**src/rtl/oled_text_ctrl.sv**
```systemverilog
// Text-mode controller for an SPI OLED panel: power sequencing, init commands, glyph streaming.
// Define OLED_CLEAR_EN to add the clear_req input and the full-screen CLEAR state.
module oled_text_ctrl #(
    parameter int unsigned CLK_DIV   = 5,
    parameter int unsigned PAGES     = 4,
    parameter int unsigned COLS      = 128,
    parameter int unsigned GLYPH_W   = 8,
    parameter int unsigned PWR_DELAY = 2000000,
    parameter logic [7:0]  COM_CFG   = 8'h02,
    localparam int unsigned PW       = (PAGES > 1) ? $clog2(PAGES) : 1
) (
`ifdef OLED_CLEAR_EN
    input  logic          clear_req,
`endif
    input  logic          clock,
    input  logic          reset_n,
    output logic          oled_spi_clk,
    output logic          oled_spi_data,
    output logic          oled_vdd,
    output logic          oled_vbat,
    output logic          oled_reset_n,
    output logic          oled_dc_n,
    input  logic [6:0]    char_code,
    input  logic          char_valid,
    output logic          char_ready,
    output logic [6:0]    glyph_code,
    output logic [2:0]    glyph_col,
    input  logic [7:0]    glyph_byte,
    output logic          init_done,
    output logic [PW-1:0] cur_page,
    output logic [7:0]    cur_col
);

    localparam int unsigned DW   = (CLK_DIV > 1) ? $clog2(CLK_DIV) : 1;
    localparam int unsigned TW   = $clog2(PWR_DELAY + 1);
    localparam int unsigned IW   = $clog2(COLS + 4);
    localparam int unsigned NCMD = 12;

    typedef enum logic [3:0] {
        PWR, DLY, CMD, RST, VBAT, READY, ADDR, GLYPH
`ifdef OLED_CLEAR_EN
        , CLEAR
`endif
    } state_t;

    state_t         state, state_nxt;
    logic [3:0]     cmd_idx;
    logic [IW-1:0]  idx;
    logic [TW-1:0]  dly_cnt;
    logic           ready_q;
    logic [6:0]     code_q;

    logic           spi_busy, spi_done;
    logic [DW-1:0]  div_cnt;
    logic [3:0]     half_cnt;
    logic [7:0]     shreg;

    logic           spi_idle_c, spi_start_c, spi_dc_c;
    logic [7:0]     spi_byte_c;
    logic           dly_en_c, dly_done_c;
    logic           clear_go_c, accept_c, newline_c, col_wrap_c;
    logic [8:0]     col_sum_c;
    logic [PW-1:0]  page_inc_c;

`ifdef OLED_CLEAR_EN
    logic [PW-1:0]  clr_page;
    assign clear_go_c = (state == READY) && clear_req;
    assign char_ready = ready_q & ~clear_req;
`else
    assign clear_go_c = 1'b0;
    assign char_ready = ready_q;
`endif

    assign glyph_code = code_q;
    assign glyph_col  = idx[2:0];
    assign spi_idle_c = !spi_busy && !spi_done;
    assign accept_c   = (state == READY) && char_valid && ready_q && !clear_go_c;
    assign newline_c  = accept_c && (char_code == 7'h0A);
    assign col_sum_c  = {1'b0, cur_col} + 9'(GLYPH_W);
    assign col_wrap_c = col_sum_c > 9'(COLS - GLYPH_W);
    assign page_inc_c = (cur_page == PW'(PAGES - 1)) ? '0 : cur_page + PW'(1);
    assign dly_done_c = dly_en_c && (dly_cnt == TW'(PWR_DELAY - 1));

    // Panel init command table, walked by cmd_idx across the power sequence
    function automatic logic [7:0] init_cmd(input logic [3:0] i);
        case (i)
            4'd0:    return 8'hAE;
            4'd1:    return 8'h8D;
            4'd2:    return 8'h14;
            4'd3:    return 8'hD9;
            4'd4:    return 8'hF1;
            4'd5:    return 8'h81;
            4'd6:    return 8'hFF;
            4'd7:    return 8'hA0;
            4'd8:    return 8'hC0;
            4'd9:    return 8'hDA;
            4'd10:   return COM_CFG;
            default: return 8'hAF;
        endcase
    endfunction

    always_ff @(posedge clock or negedge reset_n) begin
        if (!reset_n) state <= PWR;
        else          state <= state_nxt;
    end

    always_comb begin
        state_nxt = state;
        case (state)
            PWR:   state_nxt = DLY;
            DLY:   if (dly_done_c) state_nxt = CMD;
            CMD: begin
                if (spi_done) begin
                    if (cmd_idx == 4'd0)                 state_nxt = RST;
                    else if (cmd_idx == 4'd4)            state_nxt = VBAT;
                    else if (cmd_idx == 4'(NCMD - 1))    state_nxt = READY;
                end
            end
            RST:   if (dly_done_c && idx != '0) state_nxt = CMD;
            VBAT:  if (dly_done_c) state_nxt = CMD;
            READY: begin
`ifdef OLED_CLEAR_EN
                if (clear_go_c) state_nxt = CLEAR;
                else
`endif
                if (accept_c && !newline_c) state_nxt = ADDR;
            end
            ADDR:  if (spi_done && idx == IW'(2)) state_nxt = GLYPH;
            GLYPH: if (spi_done && idx == IW'(GLYPH_W - 1)) state_nxt = READY;
`ifdef OLED_CLEAR_EN
            CLEAR: if (spi_done && idx == IW'(COLS + 2) && clr_page == PW'(PAGES - 1))
                       state_nxt = READY;
`endif
            default: state_nxt = PWR;
        endcase
    end

    // Byte source and delay enable for the current state
    always_comb begin
        spi_start_c = 1'b0;
        spi_byte_c  = 8'h00;
        spi_dc_c    = 1'b0;
        dly_en_c    = 1'b0;
        case (state)
            DLY, RST, VBAT: dly_en_c = 1'b1;
            CMD: begin
                spi_start_c = spi_idle_c;
                spi_byte_c  = init_cmd(cmd_idx);
            end
            ADDR: begin
                spi_start_c = spi_idle_c;
                if (idx == '0)           spi_byte_c = 8'hB0 | 8'(cur_page);
                else if (idx == IW'(1))  spi_byte_c = {4'h0, cur_col[3:0]};
                else                     spi_byte_c = {4'h1, cur_col[7:4]};
            end
            GLYPH: begin
                spi_start_c = spi_idle_c;
                spi_byte_c  = glyph_byte;
                spi_dc_c    = 1'b1;
            end
`ifdef OLED_CLEAR_EN
            CLEAR: begin
                spi_start_c = spi_idle_c;
                if (idx == '0)          spi_byte_c = 8'hB0 | 8'(clr_page);
                else if (idx == IW'(2)) spi_byte_c = 8'h10;
                else                    spi_byte_c = 8'h00;
                spi_dc_c = idx > IW'(2);
            end
`endif
            default: ;
        endcase
    end

    always_ff @(posedge clock or negedge reset_n) begin
        if (!reset_n) begin
            oled_vdd     <= 1'b1;
            oled_vbat    <= 1'b1;
            oled_reset_n <= 1'b1;
            init_done    <= 1'b0;
            ready_q      <= 1'b0;
            cur_page     <= '0;
            cur_col      <= '0;
            cmd_idx      <= '0;
            idx          <= '0;
            dly_cnt      <= '0;
            code_q       <= '0;
`ifdef OLED_CLEAR_EN
            clr_page     <= '0;
`endif
        end else begin
            dly_cnt      <= (dly_en_c && !dly_done_c) ? dly_cnt + TW'(1) : '0;
            ready_q      <= (state_nxt == READY) && !accept_c;
            oled_reset_n <= !(state == RST && idx == '0);
            if (state == PWR)          oled_vdd  <= 1'b0;
            if (state == VBAT)         oled_vbat <= 1'b0;
            if (state_nxt == READY)    init_done <= 1'b1;
            if (state == CMD && spi_done) cmd_idx <= cmd_idx + 4'd1;
            if (accept_c)              code_q    <= char_code;

            // idx: per-state byte / phase counter, cleared on every state change
            if (state_nxt != state)                idx <= '0;
            else if (state == RST && dly_done_c)   idx <= idx + IW'(1);
            else if (spi_done) begin
`ifdef OLED_CLEAR_EN
                if (state == CLEAR && idx == IW'(COLS + 2)) idx <= '0;
                else
`endif
                idx <= idx + IW'(1);
            end

            if (newline_c) begin
                cur_col  <= '0;
                cur_page <= page_inc_c;
            end else if (state == GLYPH && state_nxt == READY) begin
                if (col_wrap_c) begin
                    cur_col  <= '0;
                    cur_page <= page_inc_c;
                end else begin
                    cur_col  <= col_sum_c[7:0];
                end
            end
`ifdef OLED_CLEAR_EN
            else if (state == CLEAR && state_nxt == READY) begin
                cur_col  <= '0;
                cur_page <= '0;
            end
            if (state == READY)
                clr_page <= '0;
            else if (state == CLEAR && spi_done && idx == IW'(COLS + 2))
                clr_page <= clr_page + PW'(1);
`endif
        end
    end

    // SPI shifter: clock idles high, data moves on falling edges, 16 half-periods per byte
    always_ff @(posedge clock or negedge reset_n) begin
        if (!reset_n) begin
            spi_busy      <= 1'b0;
            spi_done      <= 1'b0;
            div_cnt       <= '0;
            half_cnt      <= '0;
            shreg         <= '0;
            oled_spi_clk  <= 1'b1;
            oled_spi_data <= 1'b0;
            oled_dc_n     <= 1'b0;
        end else begin
            spi_done <= 1'b0;
            if (spi_start_c) begin
                spi_busy      <= 1'b1;
                div_cnt       <= '0;
                half_cnt      <= '0;
                oled_spi_clk  <= 1'b0;
                oled_spi_data <= spi_byte_c[7];
                shreg         <= {spi_byte_c[6:0], 1'b0};
                oled_dc_n     <= spi_dc_c;
            end else if (spi_busy) begin
                if (div_cnt == DW'(CLK_DIV - 1)) begin
                    div_cnt <= '0;
                    if (half_cnt == 4'd15) begin
                        spi_busy     <= 1'b0;
                        spi_done     <= 1'b1;
                        oled_spi_clk <= 1'b1;
                    end else begin
                        half_cnt     <= half_cnt + 4'd1;
                        oled_spi_clk <= ~oled_spi_clk;
                        if (oled_spi_clk) begin
                            oled_spi_data <= shreg[7];
                            shreg         <= {shreg[6:0], 1'b0};
                        end
                    end
                end else begin
                    div_cnt <= div_cnt + DW'(1);
                end
            end
        end
    end

endmodule

```
**config.mk**
```make
export PLATFORM = asap7
export DESIGN_NAME = oled_text_ctrl
export DESIGN_NICKNAME = d
export VERILOG_FILES = /design/src/rtl/oled_text_ctrl.sv
export SDC_FILE = /design/constraint.sdc
export NUM_CORES = 1
export LEC_CHECK = 0
export BUFFER_PORTS_ARGS = -buffer_cell BUFx3_ASAP7_75t_R
export CAP_MARGIN = 20
export CORE_MARGIN = 1.2
export CORE_UTILIZATION = 65
export CORNER = TC
export CTS_BUF_LIST = BUFx16f_ASAP7_75t_R
export CTS_CLUSTER_SIZE = 24
export DETAILED_ROUTE_END_ITERATION = 8
export PLACE_DENSITY = 0.95
export SLEW_MARGIN = 0
export SYNTH_ARGS = -nofsm -noshare
export SYNTH_HDL_FRONTEND = slang
export SYNTH_SLANG_ARGS = --single-unit
```
**constraint.sdc**
```tcl
# times in ps, capacitances in fF
create_clock -name clock -period 1082 [get_ports clock]
set_input_delay 108.2 -clock clock [delete_from_list [all_inputs] [get_ports clock]]
set_output_delay 108.2 -clock clock [all_outputs]
set_load 1 [all_outputs]
```
==> impl_metrics.toml, run 1 <==
[status]
status = "finished clean"

[setup_path]
worstReg2RegEnd = "cur_col[4]$_DFFE_PN0P_"
slowest_delay_ps = 90
cpMaxStageDelayCell = "DFFASRHQNx1"
crit_arrival_ps = 459
rr_worst_depth = 7
path_cells = "INVx1, AND2x2, AO221x1, AO21x1, OR4x1, OR4x1, OAI21x1"
cp.depth = 7
cpLargestDelayFamily = "simple AND/OR/NAND/NOR gates"
critPathLaunchType = "register"
cp-end-kind = "register"
path_common_cell = "OR4x1"
cp.required_ps = 1110
rrSetupSlack_ps = 651
path_max_fanout = 14
critPathBufInv = 1
startpoint = "state[1]$_DFF_PN0_"
crit_type = "register to register"
r2r-start = "state[1]$_DFF_PN0_"
cp-endpoint = "cur_col[4]$_DFFE_PN0P_"

[pwr]
leakagePower_uw = 0.06524
ir_drop_uv = 972.1
p_per_area_nw_per_um2 = 1985

[timing]
hold_viol_final = 0
post-route-period-util = 0.3985
fmax_mhz = 2319
relSlewSlack = 0.5001
final_max_slew_viol_count = 0
rsz0062_at_grt = "false"
worstMarginPinSlew_ps = 160.0
period_minus_slack_ps = 431.2
hold_slack_ps = 56.63
skew_ps = 3.830
setup_viol = 0
tns_ps = 0

[clock_tree]
tritoncts = "built"
cts_sinks = 73
clock_latency_ps = 48
root_buffer = "BUFx16f"
ctsResizeCount = 0
cts.path.max_buffers = 2
htree_levels = 3
clk_pin_slew_ps = 11
postCtsHoldBufs = 0
numCtsBuffers = 9
post-cts-setup-buffers = 0

[cells_and_area]
final_core_util = 0.7813
final_area_um2 = 75.45
areaGrowthSynthToFinish_pct = 16.03
fin_nets = 596
nFillCells = 419
diodes = 0
drive_above_1_share = 0.2436

[route]
avgRoutedWirePerCell_um = 1.919
drt_first_pass_iters = 4
viasPerCell = 7.232
dr_wl_m4_um = 141
drt_drc_violations_left = 0
vias = 4737
wirelength_um = 1257
antenna_left = 0
drtIter0Drc = 157
wl_m3_um = 666
wl_m2_um = 414

[floorplan]
die_h_um = 12.40
io_pins = 46
core_um2 = 96.58
rows = 36
die_w_um = 12.40
start_util = 0.6733
die_area_um2 = 153.8

[placed_design]
dpl_cell_area_um2 = 72.00
finalWeightedCongestion = 0.5582
hpwl_um = 892.1
io_buffers = 41

[synth]
yosys.cell_count.top_type = "DFFASRHQNx1"
syn_area_um2 = 65.03
synth_flop_cell = "DFFASRHQNx1"
yosys.area.top_type = "DFFASRHQNx1"
syn_area_per_cell_um2 = 0.1360
ys_warn_count = 1
synth_cells = 478
synth_top_cell_area_share = 0.4256
synthTopCellsByCount = "73 x DFFASRHQNx1, 49 x INVx1, 42 x NAND2x1"
ys_seq_elements = 73
synthTopCellsByArea = "DFFASRHQNx1 43%, NAND2x1 5.7%, AO21x1 5.1%"
yosysSeqAreaShare = 0.4256
yosysUniqueCellTypes = 35
postSynth.asyncResetShare = 1.000

[global_route]
grt_pass1_wl_um = 2061
grt_pass1_vias = 4422
grt_max_degree = 54
grt_usage = 0.1018
overflow = 0

[flow_run]
drv_cap = 0

[min_path]
worstHoldPathType = "register to register"
hp-start = "shreg[1]$_DFFE_PN0P_"
==> worst min path at each step <==
stage / slack (ps) / to / cells past startpoint
4_1_cts: 56 / shreg[1]$_DFFE_PN0P_ / 1
3_5_place_dp: 56 / shreg[1]$_DFFE_PN0P_ / 1
3_3_place_gp: 56 / shreg[1]$_DFFE_PN0P_ / 1
2_1_floorplan: 54 / shreg[1]$_DFFE_PN0P_ / 1
6_report: 57 / shreg[1]$_DFFE_PN0P_ / 1
5_1_grt: 58 / shreg[1]$_DFFE_PN0P_ / 1
==> through the flow <==
step                instances  total power, µW  setup slack (ps)
floorplan                 553            50.52             686.5
global placement          639            53.59             659.7
detailed placement        639            53.61             655.3
global route              655            153.1             643.8
CTS                       655            149.7             656.4
finish                    655            149.8             650.8
==> cells by family (layout without fill, tap and decap cells) <==
group,after synthesis,after routing,synth area share
DFF,73,73,0.4256
and+or+nand+nor,212,212,0.3031
xor gates and xnor gates,16,16,0.03969
other,2,77,0.001345
AOI/OAI and AO/OA,97,97,0.1643
buffers and inverters,78,108,0.06592
==> metal layers <==
metal,share of wire,GRT usage,vias to the layer above
M1,-,-,1778
M2,0.33,0.2216,2558
M3,0.53,0.2180,355
M4,0.11,0.02856,46
M5,0.028,0.02891,0
M6,0,0,0
M7,0,0,-
==> state kept, by name, summed over array words and instances (netlist names), 2 cells and up <==
register,count
dly_cnt,21
idx,8
glyph_code,7
shreg,7
cmd_idx,4
cur_col,4
half_cnt,4
div_cnt,3
state,3
cur_page,2
==> worst register-to-register path, stage delays in order (launching register included) <==
cell and delay [ps]:
DFFASRHQNx1 90, INVx1 64, AND2x2 61, AO221x1 52, AO21x1 29, OR4x1 55, OR4x1 49, OAI21x1 11
==> layout make-up <==
type	count	area, µm²	area share
tap	72	2.100	0.02783
tie	77	3.368	0.04464
sequential	73	27.67	0.3668
clock inverter	7	0.5686	0.007536
clock buffer	9	2.887	0.03826
timing repair buffer	42	3.674	0.04870
inverter	50	2.202	0.02918
multi-input combinational	325	32.98	0.4371
==> power breakdown <==
group,internal [µW],switching [µW]
clock,59.8,37.2
sequential,47.1,0.0558
combinational,1.48,4.10
total,108,41.3
==> cell usage in the layout, fill, tap and decap left out, drive strengths merged <==
cell type  Yosys  routed
AND2          29      29
AND3          32      32
AND4           9       9
AND5           7       7
AO21          38      38
AO221          3       3
AO31           2       2
AO32           5       5
AOI21          8       8
AOI22          1       1
BUF           28      51
DFFASRHQN     73      73
INV           50      57
NAND2         42      42
NAND3          2       2
NOR2          16      16
NOR3           2       2
OA21          13      13
OA211          8       8
OA22           2       2
OA31           2       2
OAI21         13      13
OAI22          2       2
OR2           12      12
OR3           34      34
OR4           21      21
OR5            6       6
TIEHI          1      73
TIELO          1       4
XNOR2         11      11
XOR2           5       5
No activity file was read; power rests on OpenSTA's default activity.
==> run 2: changes to the inputs <==
- CORE_UTILIZATION: 65 -> 60
- PLACE_DENSITY: 0.95 -> 0.89
- clock period: 1082 -> 420 ps (I/O delays scaled with it)
==> impl_metrics.toml, run 2 (synthesis gave the netlist of run 1 again) <==
[pwr]
seq_power_share = 0.321
intPower_uw = 277.2
leakagePower_uw = 0.06755
swShare = 0.2695
clockPowerShare = 0.642
ir_drop_uv = 2652
switchingPower_uw = 102.3
pwr-share-comb = 0.038
p_per_area_nw_per_um2 = 4959

[timing]
fmax_mhz = 2622
tns_ps = 0
hold_viol_final = 0
period_minus_slack_ps = 381.3
rsz0062_at_grt = "false"
worstMarginPinSlew_ps = 171.0
relSlewSlack = 0.4655
final_max_slew_viol_count = 0
setup_viol = 0
post-route-period-util = 0.9080
skew_ps = 6.133

[setup_path]
startpoint = "dly_cnt[0]$_DFF_PN0_"
critPathLaunchType = "register"
rr_worst_depth = 7
crit_type = "register to register"
path_common_cell = "OR5x1"
path_cells = "OR5x1, OR4x1, OR5x1, OR3x1, NOR2x1, XNOR2x1, AND2x4"
crit_arrival_ps = 410
r2r-start = "dly_cnt[0]$_DFF_PN0_"
slowest_delay_ps = 75
path_max_fanout = 5
cp-end-kind = "register"
cpMaxStageDelayCell = "DFFASRHQNx1"
cp.required_ps = 448

[cells_and_area]
nFillCells = 513
final_cell_mix = "73 x DFFASRHQNx1, 73 x TIEHIx1, 54 x BUFx3"
largest_reg_flops = 21
drive_above_1_share = 0.2588
stdcell_count = 671
areaGrowthSynthToFinish_pct = 17.69
fin_nets = 608
reg_top3 = "dly_cnt (21), idx (8)"
diodes = 0
largest-register = "dly_cnt"

[clock_tree]
htree_levels = 3
post-cts-setup-buffers = 0
postCtsHoldBufs = 0
cts_sinks = 73
clk_pin_slew_ps = 11
cts.path.max_buffers = 2
numCtsBuffers = 9
root_buffer = "BUFx16f"
clock_latency_ps = 49
tritoncts = "built"
ctsResizeCount = 0

[route]
vias = 4781
drt_drc_violations_left = 0
wl_m2_um = 397
wirelength_um = 1217
wl_m3_um = 645
drt_first_pass_iters = 4
avgRoutedWirePerCell_um = 1.814
dr_wl_m4_um = 131
drtIter0Drc = 157
antenna_left = 0
highest_layer = "M5"
viasPerCell = 7.125

[placed_design]
dp_cells = 655
finalWeightedCongestion = 0.5885
io_buffers = 41
hpwl_um = 906.8

[global_route]
grt_max_degree = 55
grt_pass1_wl_um = 2012
grt_usage = 0.09232
overflow = 0
grt_pass1_vias = 4409

[floorplan]
io_pins = 46
die_h_um = 12.81
core_um2 = 106.4
die_area_um2 = 164.1
start_util = 0.6113
die_w_um = 12.81
rows = 38

[flow_run]
drv_cap = 0

[status]
status = "finished clean"

[min_path]
worstHoldPathType = "input port to async pin"
[run 2: changes by cell type in the layout (fill, tap and decap cells not counted)]
cell / previous run / this run
BUFx3: 42 / 54
INVx2: 3 / 5
INVx3: 2 / 1
INVx4: 1 / 2
INVx5: 1 / 0
INVx6: 1 / 0
[run 2: layout make-up]
type                            count  area, µm²  share of cell area
Clock buffer                        9      2.887             0.03772
Clock inverter                      7     0.4811            0.006287
Inverter                           50      2.202             0.02877
Tap cell                           76      2.216             0.02896
Tie cell                           77      3.368             0.04401
Multi-Input combinational cell    325      32.98              0.4309
Sequential cell                    73      27.67              0.3616
Timing Repair Buffer               54      4.724             0.06173
[run 2: critical path, delay by kind of cell (launching register included)]
kind	cells	cell delay, ps
AND/OR/NAND/NOR	6	260
flip-flops	1	75
XOR/XNOR	1	25
[run 2: final timing paths]
kind                                             endpoint  slack [ps]
worst max register to register      dly_cnt[20]$_DFF_PN0_          39
worst min-delay path            oled_spi_data$_DFFE_PN0P_          19
max in group asynchronous           dly_cnt[17]$_DFF_PN0_         294
min in group clock              glyph_code[0]$_DFFE_PN0P_          19
worst min register to register       shreg[1]$_DFFE_PN0P_          57
worst max-delay path                dly_cnt[20]$_DFF_PN0_          39
[run 2: power groups by stage]
stage | registers [µW] | clock network, µW | logic, µW
6_report | 122 | 243 | 14.4
5_1_grt | 122 | 252 | 15.5
4_1_cts | 122 | 245 | 14.2
3_5_place_dp | 124 | 0 | 14.1
3_3_place_gp | 124 | 0 | 14.0
2_1_floorplan | 124 | 0 | 6.11
[run 2: metrics by stage]
stage | total power [µW] | area [µm²] | hold slack (ps) | util | worst slack [ps]
6_report | 379.5 | 76.53 | 18.88 | 0.7194 | 38.66
5_1_grt | 389.3 | 76.53 | 17.83 | 0.7194 | 30.05
4_1_cts | 380.6 | 76.53 | 18.58 | 0.7194 | 39.10
3_3_place_gp | 138.0 | 73.16 | 55.52 | 0.6878 | 50.01
2_1_floorplan | 130.1 | 68.31 | 15.33 | - | 40.53
3_5_place_dp | 138.1 | 73.16 | 57.30 | 0.6878 | 42.03
[run 2: metal layers]
layer / global-route usage / up-vias
M2: 0.1988 / 2601
M7: 0 / -
M4: 0.02468 / 50
M1: - / 1803
M5: 0.02643 / 0
M3: 0.1984 / 327
M6: 0 / 0
==> run 3: changes to the inputs <==
- clock period: 420 -> 390 ps (I/O delays scaled with it)
==> impl_metrics.toml, run 3 (synthesis gave the netlist of run 1 again) <==
[cells_and_area]
areaGrowthSynthToFinish_pct = 19.44
largest-register = "dly_cnt"
fin_nets = 621
final_core_util = 0.7301
largest_reg_flops = 21
final_area_um2 = 77.67
diodes = 0
final_cell_mix = "73 x DFFASRHQNx1, 73 x TIEHIx1, 67 x BUFx3"
nFillCells = 497
drive_above_1_share = 0.2730
reg_top3 = "dly_cnt (21), idx (8)"

[clock_tree]
numCtsBuffers = 9
htree_levels = 3
cts.path.max_buffers = 2
postCtsHoldBufs = 0
cts_sinks = 73
ctsResizeCount = 0
clock_latency_ps = 48
post-cts-setup-buffers = 0
tritoncts = "built"
root_buffer = "BUFx16f"
clk_pin_slew_ps = 12

[floorplan]
die_area_um2 = 164.1
io_pins = 46
core_um2 = 106.4
die_h_um = 12.81
rows = 38
die_w_um = 12.81
start_util = 0.6113

[timing]
period_minus_slack_ps = 370.8
relSlewSlack = 0.4497
post-route-period-util = 0.9508
final_max_slew_viol_count = 0
fmax_mhz = 2697
tns_ps = 0
skew_ps = 4.457
worstMarginPinSlew_ps = 176.1
setup_viol = 0
hold_viol_final = 0
rsz0062_at_grt = "false"
hold_slack_ps = 10.50

[status]
status = "finished clean"

[pwr]
p_per_area_nw_per_um2 = 5275
power_uw = 409.7
ir_drop_uv = 4989
leakagePower_uw = 0.07025

[flow_run]
drv_cap = 0

[setup_path]
cp-end-kind = "register"
cp.required_ps = 417
path_max_fanout = 9
critPathLaunchType = "register"
crit_type = "register to register"
crit_arrival_ps = 398

[global_route]
grt_usage = 0.09781
grt_pass1_wl_um = 2131
grt_pass1_vias = 4613
overflow = 0
grt_max_degree = 53

[min_path]
worstHoldPathType = "input port to async pin"

[route]
avgRoutedWirePerCell_um = 1.882
vias = 4880
drt_first_pass_iters = 4
antenna_left = 0
drt_drc_violations_left = 0
wirelength_um = 1287
viasPerCell = 7.135
drtIter0Drc = 127

[placed_design]
hpwl_um = 963.8
dpl_cell_area_um2 = 74.30
io_buffers = 41
finalWeightedCongestion = 0.5615
[run 3: stage by stage]
| step | cells | worst slack [ps] |
|---|---|---|
| floorplan | 553 | 10.53 |
| global placement | 668 | 32.05 |
| detailed placement | 668 | 26.58 |
| CTS | 684 | 26.16 |
| global route | 684 | 14.28 |
| finish | 684 | 19.20 |
[run 3: critical path: stages (launching register included)]
cell and delay, ps:
DFFASRHQNx1 75, BUFx3 37, XOR2x2 30, AND2x2 19, AO221x1 44, AO21x1 28, OR4x1 55, OR4x1 48
OAI21x1 11
[run 3: final timing paths]
kind                                      start                   endpoint  slack, ps  depth (start not counted)
max                          state[0]$_DFF_PN0_     cur_col[4]$_DFFE_PN0P_         19                          8
min                                     reset_n       shreg[3]$_DFFE_PN0P_         11                          1
max reg2reg                  state[0]$_DFF_PN0_     cur_col[4]$_DFFE_PN0P_         19                          8
min reg2reg                shreg[1]$_DFFE_PN0P_       shreg[1]$_DFFE_PN0P_         58                          1
max in group asynchronous               reset_n  glyph_code[2]$_DFFE_PN0P_        274                          2
min in group clock                 char_code[0]  glyph_code[0]$_DFFE_PN0P_         16                          2
[run 3: where the power goes]
part           leakage (µW)  switching (µW)  internal (µW)  total, µW
Combinational        0.0542            11.6           4.11       15.8
Sequential           0.0110           0.143            131        131
Clock               0.00509            99.1            164        263
[run 3: layer usage]
layer | global-route usage | up-vias | wire, µm
M4 | 0.02057 | 52 | 126
M3 | 0.2052 | 349 | 677
M5 | 0.03416 | 0 | 51
M7 | 0 | - | 0
M6 | 0 | 0 | 0
M2 | 0.2169 | 2652 | 431
M1 | - | 1827 | -
[run 3: area by class of cell]
type | instances | area, µm² | area share
multi-input combinational | 325 | 32.98 | 0.4246
tie | 77 | 3.368 | 0.04336
timing repair buffer | 67 | 5.861 | 0.07546
clock buffer | 9 | 2.887 | 0.03717
clock inverter | 7 | 0.4811 | 0.006195
inverter | 50 | 2.202 | 0.02835
sequential | 73 | 27.67 | 0.3563
tap | 76 | 2.216 | 0.02853
